`src/rtl/ex_muldiv_sequencer.sv`:
```
// ex_muldiv_sequencer
// Multi-cycle multiply/divide unit for the EX stage. A MULT/MULTU/DIV/DIVU
// held in EX is run as a 32-iteration shift-add multiply or restoring divide
// on operand magnitudes. Signs are applied in the FINISH cycle, and the result
// is committed to the architectural HI/LO registers. MTHI/MTLO writes are
// serviced while the unit is idle.
//
// Ports:
//   clk      pipeline clock, rising edge
//   reset_n  synchronous active-low reset
//   start    mul/div instruction present in EX (level)
//   op       00 MULT, 01 MULTU, 10 DIV, 11 DIVU (sampled with start)
//   src_a    forwarded rs operand
//   src_b    forwarded rt operand
//   abort    EX flush; cancels the operation in flight
//   hi_we    MTHI write enable (honoured in IDLE only)
//   lo_we    MTLO write enable (honoured in IDLE only)
//   wr_data  MTHI/MTLO data
//   stall    freeze IF/ID/EX (combinational)
//   busy     unit not idle
//   done     high during the FINISH cycle
//   hi, lo   architectural HI/LO registers
module ex_muldiv_sequencer (
  input  logic        clk,
  input  logic        reset_n,
  input  logic        start,
  input  logic [1:0]  op,
  input  logic [31:0] src_a,
  input  logic [31:0] src_b,
  input  logic        abort,
  input  logic        hi_we,
  input  logic        lo_we,
  input  logic [31:0] wr_data,
  output logic        stall,
  output logic        busy,
  output logic        done,
  output logic [31:0] hi,
  output logic [31:0] lo
);

  typedef enum logic [1:0] {
    IDLE    = 2'd0,
    MUL_RUN = 2'd1,
    DIV_RUN = 2'd2,
    FINISH  = 2'd3
  } state_t;

  state_t      state, state_nxt;
  logic [5:0]  count;
  logic [63:0] acc;      // mul: {partial product, multiplier}; div: {remainder, dividend/quotient}
  logic [31:0] operand;  // mul: multiplicand magnitude; div: divisor magnitude
  logic        neg_a;
  logic        neg_b;
  logic        is_div;
  logic        b_zero;

  logic        accept;
  logic        signed_op;
  logic        sa_neg;
  logic        sb_neg;
  logic [31:0] mag_a;
  logic [31:0] mag_b;

  logic [32:0] mul_sum;
  logic [63:0] mul_next;
  logic [32:0] div_shift;
  logic [32:0] div_diff;
  logic        div_ge;
  logic [63:0] div_next;

  logic [63:0] prod_res;
  logic [31:0] quot_res;
  logic [31:0] rem_res;

  assign accept    = (state == IDLE) && start && !abort;
  assign signed_op = !op[0];
  assign sa_neg    = signed_op && src_a[31];
  assign sb_neg    = signed_op && src_b[31];
  assign mag_a     = sa_neg ? (32'd0 - src_a) : src_a;
  assign mag_b     = sb_neg ? (32'd0 - src_b) : src_b;

  // Multiply step: add the multiplicand into the upper half when the current
  // multiplier LSB is set, then shift the whole 64-bit register right. The
  // carry out of the add becomes the new top bit.
  assign mul_sum  = {1'b0, acc[63:32]} + (acc[0] ? {1'b0, operand} : 33'd0);
  assign mul_next = {mul_sum, acc[31:1]};

  // Restoring divide step: shift the next dividend bit into the remainder.
  // A successful subtract keeps the difference and shifts a 1 into the
  // quotient. The shifted remainder needs 33 bits. A kept remainder is always
  // below the divisor, so it fits back into 32 bits.
  assign div_shift = acc[63:31];
  assign div_diff  = div_shift - {1'b0, operand};
  assign div_ge    = (div_shift >= {1'b0, operand});
  assign div_next  = {(div_ge ? div_diff[31:0] : div_shift[31:0]), acc[30:0], div_ge};

  // Sign fix-up applied in FINISH. The flags are already zero for unsigned ops.
  // For divide by zero, the restoring loop leaves the dividend magnitude as the
  // remainder. Giving it the dividend's sign reproduces src_a for DIV and DIVU.
  assign prod_res = (neg_a ^ neg_b) ? (64'd0 - acc) : acc;
  assign quot_res = b_zero ? '1 : ((neg_a ^ neg_b) ? (32'd0 - acc[31:0]) : acc[31:0]);
  assign rem_res  = neg_a ? (32'd0 - acc[63:32]) : acc[63:32];

  always_comb begin
    state_nxt = state;
    case (state)
      IDLE: begin
        if (accept) state_nxt = op[1] ? DIV_RUN : MUL_RUN;
      end
      MUL_RUN, DIV_RUN: begin
        if (abort)              state_nxt = IDLE;
        else if (count == 6'd31) state_nxt = FINISH;
      end
      FINISH:  state_nxt = IDLE;
      default: state_nxt = IDLE;
    endcase
  end

  always_comb begin
    stall = accept || (state == MUL_RUN) || (state == DIV_RUN);
    busy  = (state != IDLE);
    done  = (state == FINISH) && !abort;
  end

  always_ff @(posedge clk) begin
    if (!reset_n) begin
      state   <= IDLE;
      count   <= '0;
      acc     <= '0;
      operand <= '0;
      neg_a   <= 1'b0;
      neg_b   <= 1'b0;
      is_div  <= 1'b0;
      b_zero  <= 1'b0;
      hi      <= '0;
      lo      <= '0;
    end else begin
      state <= state_nxt;
      case (state)
        IDLE: begin
          if (hi_we) hi <= wr_data;
          if (lo_we) lo <= wr_data;
          if (accept) begin
            is_div  <= op[1];
            neg_a   <= sa_neg;
            neg_b   <= sb_neg;
            b_zero  <= (src_b == 32'd0);
            count   <= '0;
            acc     <= {32'd0, (op[1] ? mag_a : mag_b)};
            operand <= op[1] ? mag_b : mag_a;
          end
        end
        MUL_RUN: begin
          count <= count + 6'd1;
          acc   <= mul_next;
        end
        DIV_RUN: begin
          count <= count + 6'd1;
          acc   <= div_next;
        end
        FINISH: begin
          if (!abort) begin
            if (is_div) begin
              hi <= rem_res;
              lo <= quot_res;
            end else begin
              hi <= prod_res[63:32];
              lo <= prod_res[31:0];
            end
          end
        end
        default: ;
      endcase
    end
  end

endmodule

```
`config.mk`:
```
export PLATFORM = asap7
export DESIGN_NAME = ex_muldiv_sequencer
export DESIGN_NICKNAME = d
export VERILOG_FILES = /design/src/rtl/ex_muldiv_sequencer.sv
export SDC_FILE = /design/constraint.sdc
export NUM_CORES = 1
export LEC_CHECK = 0
export ABC_CLOCK_PERIOD_IN_PS = 1190
export BUFFER_PORTS_ARGS = -buffer_cell BUFx2_ASAP7_75t_R
export CAP_MARGIN = 20
export CORE_MARGIN = 0.5
export CORE_UTILIZATION = 45
export CORNER = WC
export DETAILED_ROUTE_END_ITERATION = 10
export HOLD_SLACK_MARGIN = 15.0
export PLACE_DENSITY = 0.69
export RECOVER_POWER = 100
export SYNTH_ARGS = -nofsm -noshare
export SYNTH_HDL_FRONTEND = slang
export SYNTH_SLANG_ARGS = --single-unit
```
`constraint.sdc`:
```
# times in ps, capacitances in fF
create_clock -name clk -period 1190 [get_ports clk]
set_input_delay 238 -clock clk [delete_from_list [all_inputs] [get_ports clk]]
set_output_delay 238 -clock clk [all_outputs]
set_load 2 [all_outputs]
```
Word-level counts from Yosys, hierarchy flattened
Cells that the tools add are included.

Flip-flop bits (word level): 172. Latch bits: 0. RAM bits: 0. Bits in read-only memories: 0. Output and inout port bits: 67. Word-level logic and storage cells: 78. Memories kept: 0.

Add/subtract/negate cells: 8. Multipliers: 0. Div/mod/pow operators: 0. Magnitude comparators: 1. Eq/ne operators: 9. Shift-type cells: 0. Mux-type cells: 27. Bitwise logic cells: 1. Reduce and logical (&&, ||, !) cells: 22.

Operator list (count): 2-to-1 mux 32 bit (15); case mux 64 bit (3 select lines) (1); 2-to-1 mux 64 bit (2); case mux 32 bit (2 select lines) (2); subtractor 1 x 32 -> 32 bit (first input constant) (4); subtractor 1 x 64 -> 64 bit (first input constant) (1); adder 32 x 32 -> 33 bit (1); >= comparator 33 x 32 -> 1 bit (1); zero test 32 bit (1); subtractor 32 bit (1); case mux 6 bit (2 select lines) (1); 2-to-1 mux 2 bit (4); != test 2 bit (second input constant) (4); AND reduction 2 bit (4); adder 6 x 1 -> 6 bit (second input constant) (1); equality test 6 x 5 -> 1 bit (second input constant) (1); 2-to-1 mux 6 bit (1); case mux 2 bit (3 select lines) (1); AND reduction 3 bit (2); nonzero test 2 bit (3); logical AND 1 bit (5); equality test 2 bit (second input constant) (2); != test 3 x 1 -> 1 bit (second input constant) (1); nonzero test 3 bit (1); other kinds (6) (8).

Depth between registers and ports, before layout
Gate-level depths: netlist of run 1.

Word-level depth: 6. Depth in mapped cells: 19. Mapped depth without buffers: 13.

Worst setup path before layout of run 1
No wires, ideal clock.

Kind: flip-flop to flip-flop. Start point: reg acc[0]. End point: reg acc[45]. Setup time: 8.5 ps. Arrival: 960.9 ps. Path slack: 220.6 ps. Cell stages (with the launch flop): 20. Path buffers: 7. Cells stage by stage: DFFHQNx1 -> BUFx2 -> BUFx2 -> BUFx2 -> BUFx2 -> BUFx2 -> BUFx2 -> NOR2x1 -> FAx1 -> AO211x2 -> AO21x1 -> AO22x1 -> AO21x1 -> AOI21x1 -> OA211x2 -> NOR2x1 -> XNOR2x2 -> AO221x1 -> OA211x2 -> BUFx2.

Longest elaborated chain between the ends: 3.

RTL lines: start, declared (line 50) `logic [63:0] acc;`; start signal, assigned (line 149) `acc <= {32'd0, (op[1] ? mag_a : mag_b)};`; start signal, assigned (line 155) `acc <= mul_next;`; start signal, assigned (line 159) `acc <= div_next;`; 2-to-1 mux 32 bit (line 85) `assign mul_sum = {1'b0, acc[63:32]} + (acc[0] ? {1'b0, operand} : 33'd0);`; adder 32 x 32 -> 33 bit (line 85); case mux 64 bit (3 select lines) (line 139) `case (state)`.

No other way between the ends. A chain may end at the register's enable or synchronous reset.

Final worst setup path of run 1
Start point: reg state[0]. End point: out stall.

Longest elaborated chain between the ends: 5.

RTL lines: start, declared (line 48) `state_t state, state_nxt;`; start signal, assigned (line 138) `state <= state_nxt;`; zero test 2 bit (line 75) `assign accept = (state == IDLE) && start && !abort;`; logical AND 1 bit (2 in a row) (line 75); logical OR 1 bit (line 120) `stall = accept || (state == MUL_RUN) || (state == DIV_RUN);`; logical OR 1 bit * (line 120); end, declared (line 34) `output logic stall,`.

Mark *: on every way between the ends. The rest lies on a longest branch, timed or not.

==> out/metrics.yaml, run 1 <==
final_layout:
  drive_above_1_share_pct: 47.8
  fin_nets: 2496
  final_cells: 2587
  layout_common_cells: "241 x AO21x1, 197 x XNOR2x2, 194 x BUFx2"
  num_antenna_cells: 0
  multi_input_area_um2: 205
  seqCellArea_um2: 50.2
  utilization_pct: 47.0
  area_growth_pct: 3.78
  n_fill_cell: 3118
  final_common_cell: "AO21x1"
setup_path:
  r2r_slack_ps: 204
  r2r-end: "acc[49]$_SDFFE_PN0P_"
  rr_worst_depth: 13
  cp-end-kind: "output pin"
  crit_chain: "BUFx2, OR2x2, NAND2x1, INVx2, BUFx2"
  worstReg2RegStart: "acc[0]$_SDFFE_PN0P_"
  cp_common_cell: "BUFx2"
  worst_ep_arrival_time_ps: 767
  cp-start-kind: "flip-flop"
  worstPathMaxFanout: 47
  cp_slowest_cell: "DFFHQNx1"
  worst-setup-path-type: "reg -> out"
  critPathMaxStageDelay_ps: 206
  required_ps: 952
timing:
  finalSetupViolCount: 0
  hold_ws_ps: 91.3
  rsz0062_at_grt: "no"
  fin_crit_sh_pct: 84.5
  final_max_slew_viol_count: 65
  period_minus_slack_ps: 1005
  setup_tns_ps: 0
  hold_violations: 0
  fin_skew_ps: 18.9
  clock.fmax_mhz: 995
  slew_headroom_pct: -50.1
  worstMarginPinSlew_ps: 480
detailed_routing:
  remaining_drc_errors: 0
  via_count: 23700
  drtIter0Drc: 659
  viasPerCell: 9.18
  dr.pass1.iters: 6
  wl_per_cell_um: 3.25
  ant_nets: 0
  drt-total-wl_mm: 8.41
pwr:
  p_leak_uw: 3.59
  power.density_mw_per_mm2: 2280
  peakVddDrop_uv: 1540
clocking:
  clk_latency_ps: 130
  cts_setup_buffers: 0
  cts-root-buf: "BUFx8"
  htree_levels: 4
  cts-hold-fix-buffers: 0
  cts_buffer_depth: 2
  post_cts_resized: 0
  cts_buffers: 17
  cts.clk_slew.worst_paths_ps: 22
  cts_tree: "built"
  clock-sinks: 172
synthesis:
  ys_warn_count: 1
  yosysUniqueCellTypes: 46
  seq_area_frac_synth_pct: 17.9
  ys_async_sr_fraction_pct: 0
  syn_nets: 2525
  synth.avg_cell_area_um2: 0.116
  netlist_instances: 2419
  ys.flop_type: "DFFHQNx1"
  ys_ff_latch: 172
  syn_area_um2: 280
min_path:
  min-delay-start: "hi[1]$_SDFFE_PN0P_"
  whs_path_depth: 1
  hold_class: "reg -> reg"
  min_to: "hi[1]$_SDFFE_PN0P_"
run:
  drv_cap: 0
global_route:
  grt_max_degree: 65
  grt_overflow: 0
  grt_pass1_wl_mm: 12.0
  grt_pass1_vias: 20100
  gr-usage-all-layers_pct: 14.6
die:
  rows: 92
  start_util_pct: 45.3
  die_h_um: 26.0
  die_x_um: 26.0
  fp.dieArea_um2: 674
  io_pins: 171
  core_area_um2: 618
placement:
  place_hpwl_mm: 6.50
  numPortBuffers: 170
  place_congestion: 0.644
  placed_cells: 2555
outcome:
  violations: "slew limit"
  status: "finished with violations"
[registers in the layout, indices dropped and copies added (netlist names)]
signal,flops
state,2
hi,32
neg_b,1
acc,64
count,6
neg_a,1
lo,32
operand,32
b_zero,1
is_div,1
[cells by family (layout without fill, tap and decap cells)]
logic type	count (synthesis)	count (layout)	share of synthesized area (%)
AOI/OAI and AO/OA	803	803	32.5
and+or+nand+nor	751	751	24.5
buffers and inverters	408	392	9.07
xor gates and xnor gates	252	252	14.4
DFF	172	172	17.9
adders and majority gates	33	33	1.60
[Yosys cell counts (2+ instances only)]
cell        n  area (um^2)
AOI211x1   39         6.82
NOR2x1     81         7.09
AND2x2    179         15.7
OR4x2       3        0.350
OA31x2      7         1.53
OA21x2    177         18.1
OA22x2      5        0.729
OR5x2       2        0.262
XNOR2x1     4        0.700
AO31x2      9         2.10
AOI221x1    4        0.816
BUFx6f      2        0.292
OR5x1       7        0.816
AOI21x1    23         2.68
OAI22x1     2        0.292
OA211x2   164         19.1
XOR2x2     49         7.86
AND3x1    108         9.45
OAI21x1    33         3.85
FAx1        2        0.408
BUFx2     234         17.1
AO211x2     6         1.40
AO221x1    33         4.81
XOR2x1      2        0.350
AND5x1     14         1.63
AO22x1     22         2.89
AND4x1     51         5.21
NAND3x1     6        0.962
DFFHQNx1  172         50.2
MAJx2      31         4.07
OR2x2      73         6.39
AO21x1    242         21.2
OR4x1      24         2.45
OR3x1      79         6.91
AO32x1     28         3.27
INVx1     159         6.95
AO222x2     6         1.05
BUFx3      12         1.05
NAND2x1   115         10.1
XNOR2x2   197         31.6
NOR3x1      8         1.28
[stage by stage]
stage / worst slack (ps) / instance area [um^2] / total power (uW)
2_1_floorplan: 221 / 280 / 457
3_3_place_gp: 300 / 282 / 498
3_5_place_dp: 298 / 282 / 500
4_1_cts: 252 / 291 / 657
5_1_grt: 152 / 291 / 678
6_report: 185 / 291 / 664
[power breakdown]
group | leakage (uW) | switching, uW | internal (uW)
combinational | 2.96 | 151 | 171
clock | 0.157 | 72.6 | 87.3
sequential | 0.471 | 25.8 | 153
[routing by layer]
| metal | GRT usage, % | vias up | wire [um] |
|---|---|---|---|
| M1 | - | 8459 | - |
| M2 | 34.5 | 13000 | 3020 |
| M3 | 28.7 | 2084 | 3980 |
| M4 | 4.95 | 229 | 1190 |
| M5 | 2.97 | 11 | 227 |
| M6 | 0 | 2 | 5 |
| M7 | 0 | - | 1 |
[worst max path at each step]
| stage | start | to | slack [ps] | cells after the start |
|---|---|---|---|---|
| 6_report | state[0]$_SDFFE_PN0P_ | stall | 185 | 5 |
| 5_1_grt | state[0]$_SDFFE_PN0P_ | stall | 152 | 5 |
| 4_1_cts | state[0]$_SDFFE_PN0P_ | stall | 252 | 6 |
| 3_5_place_dp | src_b[0] | operand[30]$_SDFFE_PN0P_ | 298 | 11 |
| 3_3_place_gp | src_b[0] | operand[30]$_SDFFE_PN0P_ | 300 | 11 |
| 2_1_floorplan | acc[0]$_SDFFE_PN0P_ | acc[45]$_SDFFE_PN0P_ | 221 | 19 |
[worst max-delay path: cells and delay by family (launching register included)]
kind                   cells  cell delay [ps]
and+or+nand+nor            2              138
buffers and inverters      3              291
DFF                        1              206
[final cells by class]
type                    instances  share of cell area, %
multi-input cells            1839                   70.4
clock buffers                  18                   1.89
inverters                     160                   2.43
clock inverters                14                   1.17
well taps                     184                   1.84
repair buffers                200                   5.06
flip-flops and latches        172                   17.2
Note: power is estimated with default switching activity, not from simulation.
==> run 2, diff against run 1 <==
--- a/config.mk
+++ b/config.mk
@@ -5,7 +5,7 @@
 export SDC_FILE = /design/constraint.sdc
 export NUM_CORES = 1
 export LEC_CHECK = 0
-export ABC_CLOCK_PERIOD_IN_PS = 1190
+export ABC_CLOCK_PERIOD_IN_PS = 970
 export BUFFER_PORTS_ARGS = -buffer_cell BUFx2_ASAP7_75t_R
 export CAP_MARGIN = 20
 export CORE_MARGIN = 0.5
==> constraint.sdc (replaced) <==
# times in ps, capacitances in fF
create_clock -name clk -period 970 [get_ports clk]
set_input_delay 194 -clock clk [delete_from_list [all_inputs] [get_ports clk]]
set_output_delay 194 -clock clk [all_outputs]
set_load 2 [all_outputs]
==> run 2 against run 1 <==
- the run still ends with slew limit unresolved
- flip-flop and latch count is the same
- global-route usage grew 0.13 points
- cell count grew 0.97%
- core utilization grew 0.31 points
- critical path depth grew 5
- critical path type is now reg -> reg
- worst setup slack lost 100 ps
==> out/metrics.yaml, run 2 (same netlist as run 1, synthesis figures left out) <==
clocking:
  htree_levels: 4  # unchanged
  post_cts_resized: 0  # unchanged
  cts-root-buf: "BUFx8"
  cts_tree: "built"
  cts_buffers: 17  # unchanged
  clock-sinks: 172  # unchanged
  cts_setup_buffers: 0  # unchanged
  cts_buffer_depth: 2  # unchanged
  clk_latency_ps: 125  # -5 ps
  cts.clk_slew.worst_paths_ps: 22  # about the same
  cts-hold-fix-buffers: 0  # unchanged
detailed_routing:
  remaining_drc_errors: 0  # unchanged
  drt-total-wl_mm: 8.48  # +0.72%
  via_count: 24000  # +1.1%
  viasPerCell: 9.19  # +0.12%
  ant_nets: 0  # unchanged
  drtIter0Drc: 632  # -4.1%
  dr.pass1.iters: 4  # -2
  wl_per_cell_um: 3.24  # -0.24%
pwr:
  power.density_mw_per_mm2: 2790  # +22%
  p_leak_uw: 3.62  # +0.93%
  peakVddDrop_uv: 1850  # +21%
die:
  die_x_um: 26.0  # unchanged
  rows: 92  # unchanged
  die_h_um: 26.0  # unchanged
  io_pins: 171  # unchanged
  fp.dieArea_um2: 674  # unchanged
  start_util_pct: 45.3  # unchanged
  core_area_um2: 618  # unchanged
global_route:
  grt_max_degree: 74  # +14%
  grt_pass1_wl_mm: 12.2  # +1.1%
  gr-usage-all-layers_pct: 14.7  # +0.13 points
  grt_overflow: 0  # unchanged
  grt_pass1_vias: 20400  # +1.7%
timing:
  hold_violations: 0  # unchanged
  final_max_slew_viol_count: 65  # unchanged
  finalSetupViolCount: 0  # unchanged
  rsz0062_at_grt: "no"
  clock.fmax_mhz: 1130
  worstMarginPinSlew_ps: 517  # +37.1 ps
  fin_crit_sh_pct: 91.5
  fin_skew_ps: 11.2  # -7.78 ps
  slew_headroom_pct: -61.7  # -12 points
  setup_tns_ps: 0  # unchanged
  period_minus_slack_ps: 887
final_layout:
  top_register: "acc"
  finalInstanceArea_um2: 293  # +0.65%
  num_antenna_cells: 0  # unchanged
  largest_reg_flops: 64  # unchanged
  final_common_cell: "AO21x1"
  area_growth_pct: 4.45
  fin_nets: 2521  # +1.0%
  layout_common_cells: "241 x AO21x1, 220 x BUFx2, 197 x XNOR2x2"
  drive_above_1_share_pct: 48.3  # +0.50 points
setup_path:
  required_ps: 1082  # +130 ps
  worstPathMaxFanout: 23  # -51%
  worst_ep_arrival_time_ps: 999  # +232 ps
  cp-end-kind: "flip-flop"
  cp-start-kind: "flip-flop"
  worst-setup-path-type: "reg -> reg"
outcome:
  violations: "slew limit"
  status: "finished with violations"
min_path:
  hold_class: "reg -> reg"
placement:
  place_congestion: 0.642  # -0.28%
  place_hpwl_mm: 6.60  # +1.6%
  numPortBuffers: 170  # unchanged
  place_area_um2: 284  # +0.70%
run:
  drv_cap: 0  # unchanged
run 2: final cells by class:
type	count	area [um^2]
fill	3154	326
tap	184	5.37
multi-input combinational	1839	205
inverter	160	7.06
sequential	172	50.2
clock inverter	12	2.99
clock buffer	20	5.93
timing repair buffer	225	16.6
run 2: worst paths after layout:
path / slack [ps] / depth (start not counted) / end / startpoint
hold reg to reg: 101 / 1 / hi[1]$_SDFFE_PN0P_ / hi[1]$_SDFFE_PN0P_
setup reg to reg: 83 / 10 / hi[31]$_SDFFE_PN0P_ / acc[0]$_SDFFE_PN0P_
setup / recovery: 83 / 10 / hi[31]$_SDFFE_PN0P_ / acc[0]$_SDFFE_PN0P_
hold / removal: 101 / 1 / hi[1]$_SDFFE_PN0P_ / hi[1]$_SDFFE_PN0P_
run 2: routing by layer:
metal | wire, um | track usage [%] | vias to the layer above
M7 | 0 | 0 | -
M2 | 3030 | 34.9 | 13100
M1 | - | - | 8508
M4 | 1210 | 4.89 | 225
M3 | 3990 | 28.7 | 2122
M6 | 8 | 0 | 2
M5 | 234 | 3.37 | 6
run 2: stage by stage:
stage	setup WS, ps	total power, uW	cells	hold WS (ps)	utilization [%]
CTS	165	807	2612	97.3	47.4
detailed placement	114	618	2580	95.9	46.0
finish	82.6	816	2612	101	47.3
global route	75.9	833	2612	102	47.3
floorplan	0.599	559	2419	82.5	-
global placement	120	615	2580	96.3	46.0
run 2: critical path, stage by stage, from the launching register on:
cell	delay (ps)
DFFHQNx1	211
AND5x1	127
AND3x1	102
AND2x2	61
AND5x1	86
AO21x1	52
AND3x1	49
OA21x2	37
XNOR2x2	56
OA211x2	49
OA21x2	38
run 2: power by group:
group	internal, uW	total (uW)	switching, uW
combinational	211	407	193
sequential	187	215	27.4
clock	111	193	82.7
==> run 3, diff against run 2 <==
==> constraint.sdc (replaced) <==
# times in ps, capacitances in fF
create_clock -name clk -period 970 [get_ports clk]
set_input_delay 194 -clock clk [delete_from_list [all_inputs] [get_ports clk]]
set_output_delay 194 -clock clk [all_outputs]
set_load 5 [all_outputs]
==> run 3 against run 2 <==
- the run now ends clean
- worst hold slack better by 0.51 ps
- first-iteration DRC count up 5.9%
- non-clock buffer count up 6
- sequential share of layout area about the same
- core utilization down 0.071 points
- register-to-register slack better by 7 ps
- global-route usage down 0.066 points
- critical path depth up 1
- largest cell class unchanged
==> out/metrics.yaml, run 3 (same netlist as run 1, synthesis figures left out) <==
timing:
  worstMarginPinSlew_ps: 298  # -219 ps
  final_max_slew_viol_count: 0  # -100%
  period_minus_slack_ps: 880  # -7.06 ps
  hold_violations: 0  # unchanged
  fin_crit_sh_pct: 90.8  # -0.73 points
  rsz0062_at_grt: "no"
  fin_skew_ps: 10.3  # -0.842 ps
  clock.fmax_mhz: 1140  # +0.80%
  finalSetupViolCount: 0  # unchanged
  setup_tns_ps: 0  # unchanged
  slew_headroom_pct: 6.87  # +69 points
  hold_ws_ps: 101  # +0.509 ps
clocking:
  cts_buffer_depth: 2  # unchanged
  clock-sinks: 172  # unchanged
  cts_tree: "built"
  cts-hold-fix-buffers: 0  # unchanged
  htree_levels: 4  # unchanged
  cts-root-buf: "BUFx8"
  post_cts_resized: 0  # unchanged
  cts.clk_slew.worst_paths_ps: 21  # about the same
  cts_buffers: 17  # unchanged
  clk_latency_ps: 121  # -4 ps
  cts_setup_buffers: 0  # unchanged
detailed_routing:
  drtIter0Drc: 669  # +5.9%
  dr.pass1.iters: 5  # +1
  ant_nets: 0  # unchanged
  viasPerCell: 9.12  # -0.73%
  drt-total-wl_mm: 8.43  # -0.52%
  via_count: 23900  # -0.61%
  remaining_drc_errors: 0  # unchanged
  wl_per_cell_um: 3.22  # -0.63%
setup_path:
  worst-setup-path-type: "reg -> reg"
  cp-end-kind: "flip-flop"
  required_ps: 1080  # -2 ps
  crit_chain: "BUFx2, NOR2x1, XNOR2x2, AO32x1, NAND2x1, OR5x1, NAND3x1, AO21x1, XOR2x2, AO221x1, OA211x2"
  cp-start-kind: "flip-flop"
  r2r_slack_ps: 90  # +7 ps
  critPathMaxStageDelay_ps: 176  # -35 ps
  r2r-end: "acc[58]$_SDFFE_PN0P_"
  worst_ep_arrival_time_ps: 990  # -9 ps
  worstPathMaxFanout: 36  # +57%
  worstReg2RegStart: "acc[0]$_SDFFE_PN0P_"
  rr_worst_depth: 11  # +1
  cp_slowest_cell: "DFFHQNx1"
pwr:
  power.share.clock_pct: 24.9  # +1.2 points
  combPwrFrac_pct: 49.4  # -0.5 points
  peakVddDrop_uv: 1680  # -9.7%
  switchingPower_uw: 300  # -0.97%
  intPower_uw: 532  # +4.5%
  p_leak_uw: 3.65  # +0.81%
  sw_frac_of_total_pct: 35.9  # -1.2 points
  pwr-share-seq_pct: 25.7  # -0.7 points
  power.density_mw_per_mm2: 2860  # +2.6%
global_route:
  gr-usage-all-layers_pct: 14.7  # -0.066 points
  grt_overflow: 0  # unchanged
  grt_max_degree: 74  # unchanged
  grt_pass1_wl_mm: 12.1  # -0.48%
  grt_pass1_vias: 20300  # -0.57%
die:
  fp.dieArea_um2: 674  # unchanged
  rows: 92  # unchanged
  die_h_um: 26.0  # unchanged
  start_util_pct: 45.3  # unchanged
  core_area_um2: 618  # unchanged
  io_pins: 171  # unchanged
  die_x_um: 26.0  # unchanged
min_path:
  min_to: "count[3]$_SDFFE_PN0P_"
  whs_path_depth: 2  # +1
  hold_class: "reg -> reg"
  min-delay-start: "count[3]$_SDFFE_PN0P_"
final_layout:
  drive_above_1_share_pct: 48.4  # +0.10 points
  final_common_cell: "AO21x1"
  finalInstanceArea_um2: 292  # -0.15%
  n_fill_cell: 3179  # +0.79%
  largest_reg_flops: 64  # unchanged
  utilization_pct: 47.3  # -0.071 points
  layout_common_cells: "241 x AO21x1, 224 x BUFx2, 197 x XNOR2x2"
  fin_nets: 2527  # +0.24%
  area_growth_pct: 4.30
  top_register: "acc"
  final_cells: 2615  # +0.11%
  num_antenna_cells: 0  # unchanged
placement:
  place_congestion: 0.642  # about the same
  place_area_um2: 285  # +0.14%
  numPortBuffers: 170  # unchanged
  placed_cells: 2586  # +0.23%
  place_hpwl_mm: 6.59  # about the same
run:
  drv_cap: 0  # unchanged
outcome:
  status: "completed"
run 3: cell count changes in the layout (fill, tap and decap cells not counted):
cell,before,now
BUFx4f,1,2
BUFx10,0,1
INVx1,157,156
CKINVDCx8,2,0
CKINVDCx6p67,2,0
BUFx6f,1,0
INVx6,1,2
BUFx2,220,224
INVx2,2,3
INVx3,3,2
BUFx24,1,4
BUFx5,1,4
CKINVDCx5p33,4,0
run 3: worst max-delay path: cells and delay by family (launching register included):
kind                      cells  cell delay [ps]
DFF                           1              176
buffers and inverters         1              158
and+or+nand+nor               4              210
xor gates and xnor gates      2               99
AOI/OAI and AO/OA             4              196
run 3: stage by stage:
step | power, uW | worst slack (ps)
final | 836 | 89.6
after global routing | 854 | 78.5
after CTS | 829 | 138
after detailed placement | 624 | 117
after global placement | 621 | 118
after floorplan | 566 | 0.599
run 3: worst max-delay path by stage:
stage | endpoint | startpoint
3_5_place_dp | operand[30]$_SDFFE_PN0P_ | src_b[0]
3_3_place_gp | operand[30]$_SDFFE_PN0P_ | src_b[0]
6_report | acc[58]$_SDFFE_PN0P_ | acc[0]$_SDFFE_PN0P_
4_1_cts | stall | state[1]$_SDFFE_PN0P_
2_1_floorplan | acc[45]$_SDFFE_PN0P_ | acc[0]$_SDFFE_PN0P_
5_1_grt | stall | state[1]$_SDFFE_PN0P_
run 3: cell type report:
class / instances / area, um^2 / area share, %
clock buffer: 25 / 7.57 / 2.59
clock inverter: 4 / 0.408 / 0.140
inverter: 160 / 7.07 / 2.42
multi-input combinational: 1839 / 205 / 70.0
sequential: 172 / 50.2 / 17.2
tap: 184 / 5.37 / 1.84
timing repair buffer: 231 / 17.1 / 5.85
run 3: power groups by stage:
stage | combinational (uW) | sequential [uW] | clock, uW
3_5_place_dp | 406 | 219 | 0
3_3_place_gp | 403 | 218 | 0
2_1_floorplan | 363 | 203 | 0
4_1_cts | 407 | 214 | 208
6_report | 413 | 215 | 208
5_1_grt | 424 | 215 | 214
run 3: layer usage:
metal	global-route usage (%)	part of all wire, %	routed length [um]	vias up
M1	-	-	-	8518
M2	34.2	35	2950	12900
M3	28.5	47	3950	2158
M4	5.61	15	1290	240
M5	3.31	2.9	246	0
M6	0	0	0	0
M7	0	0	0	-
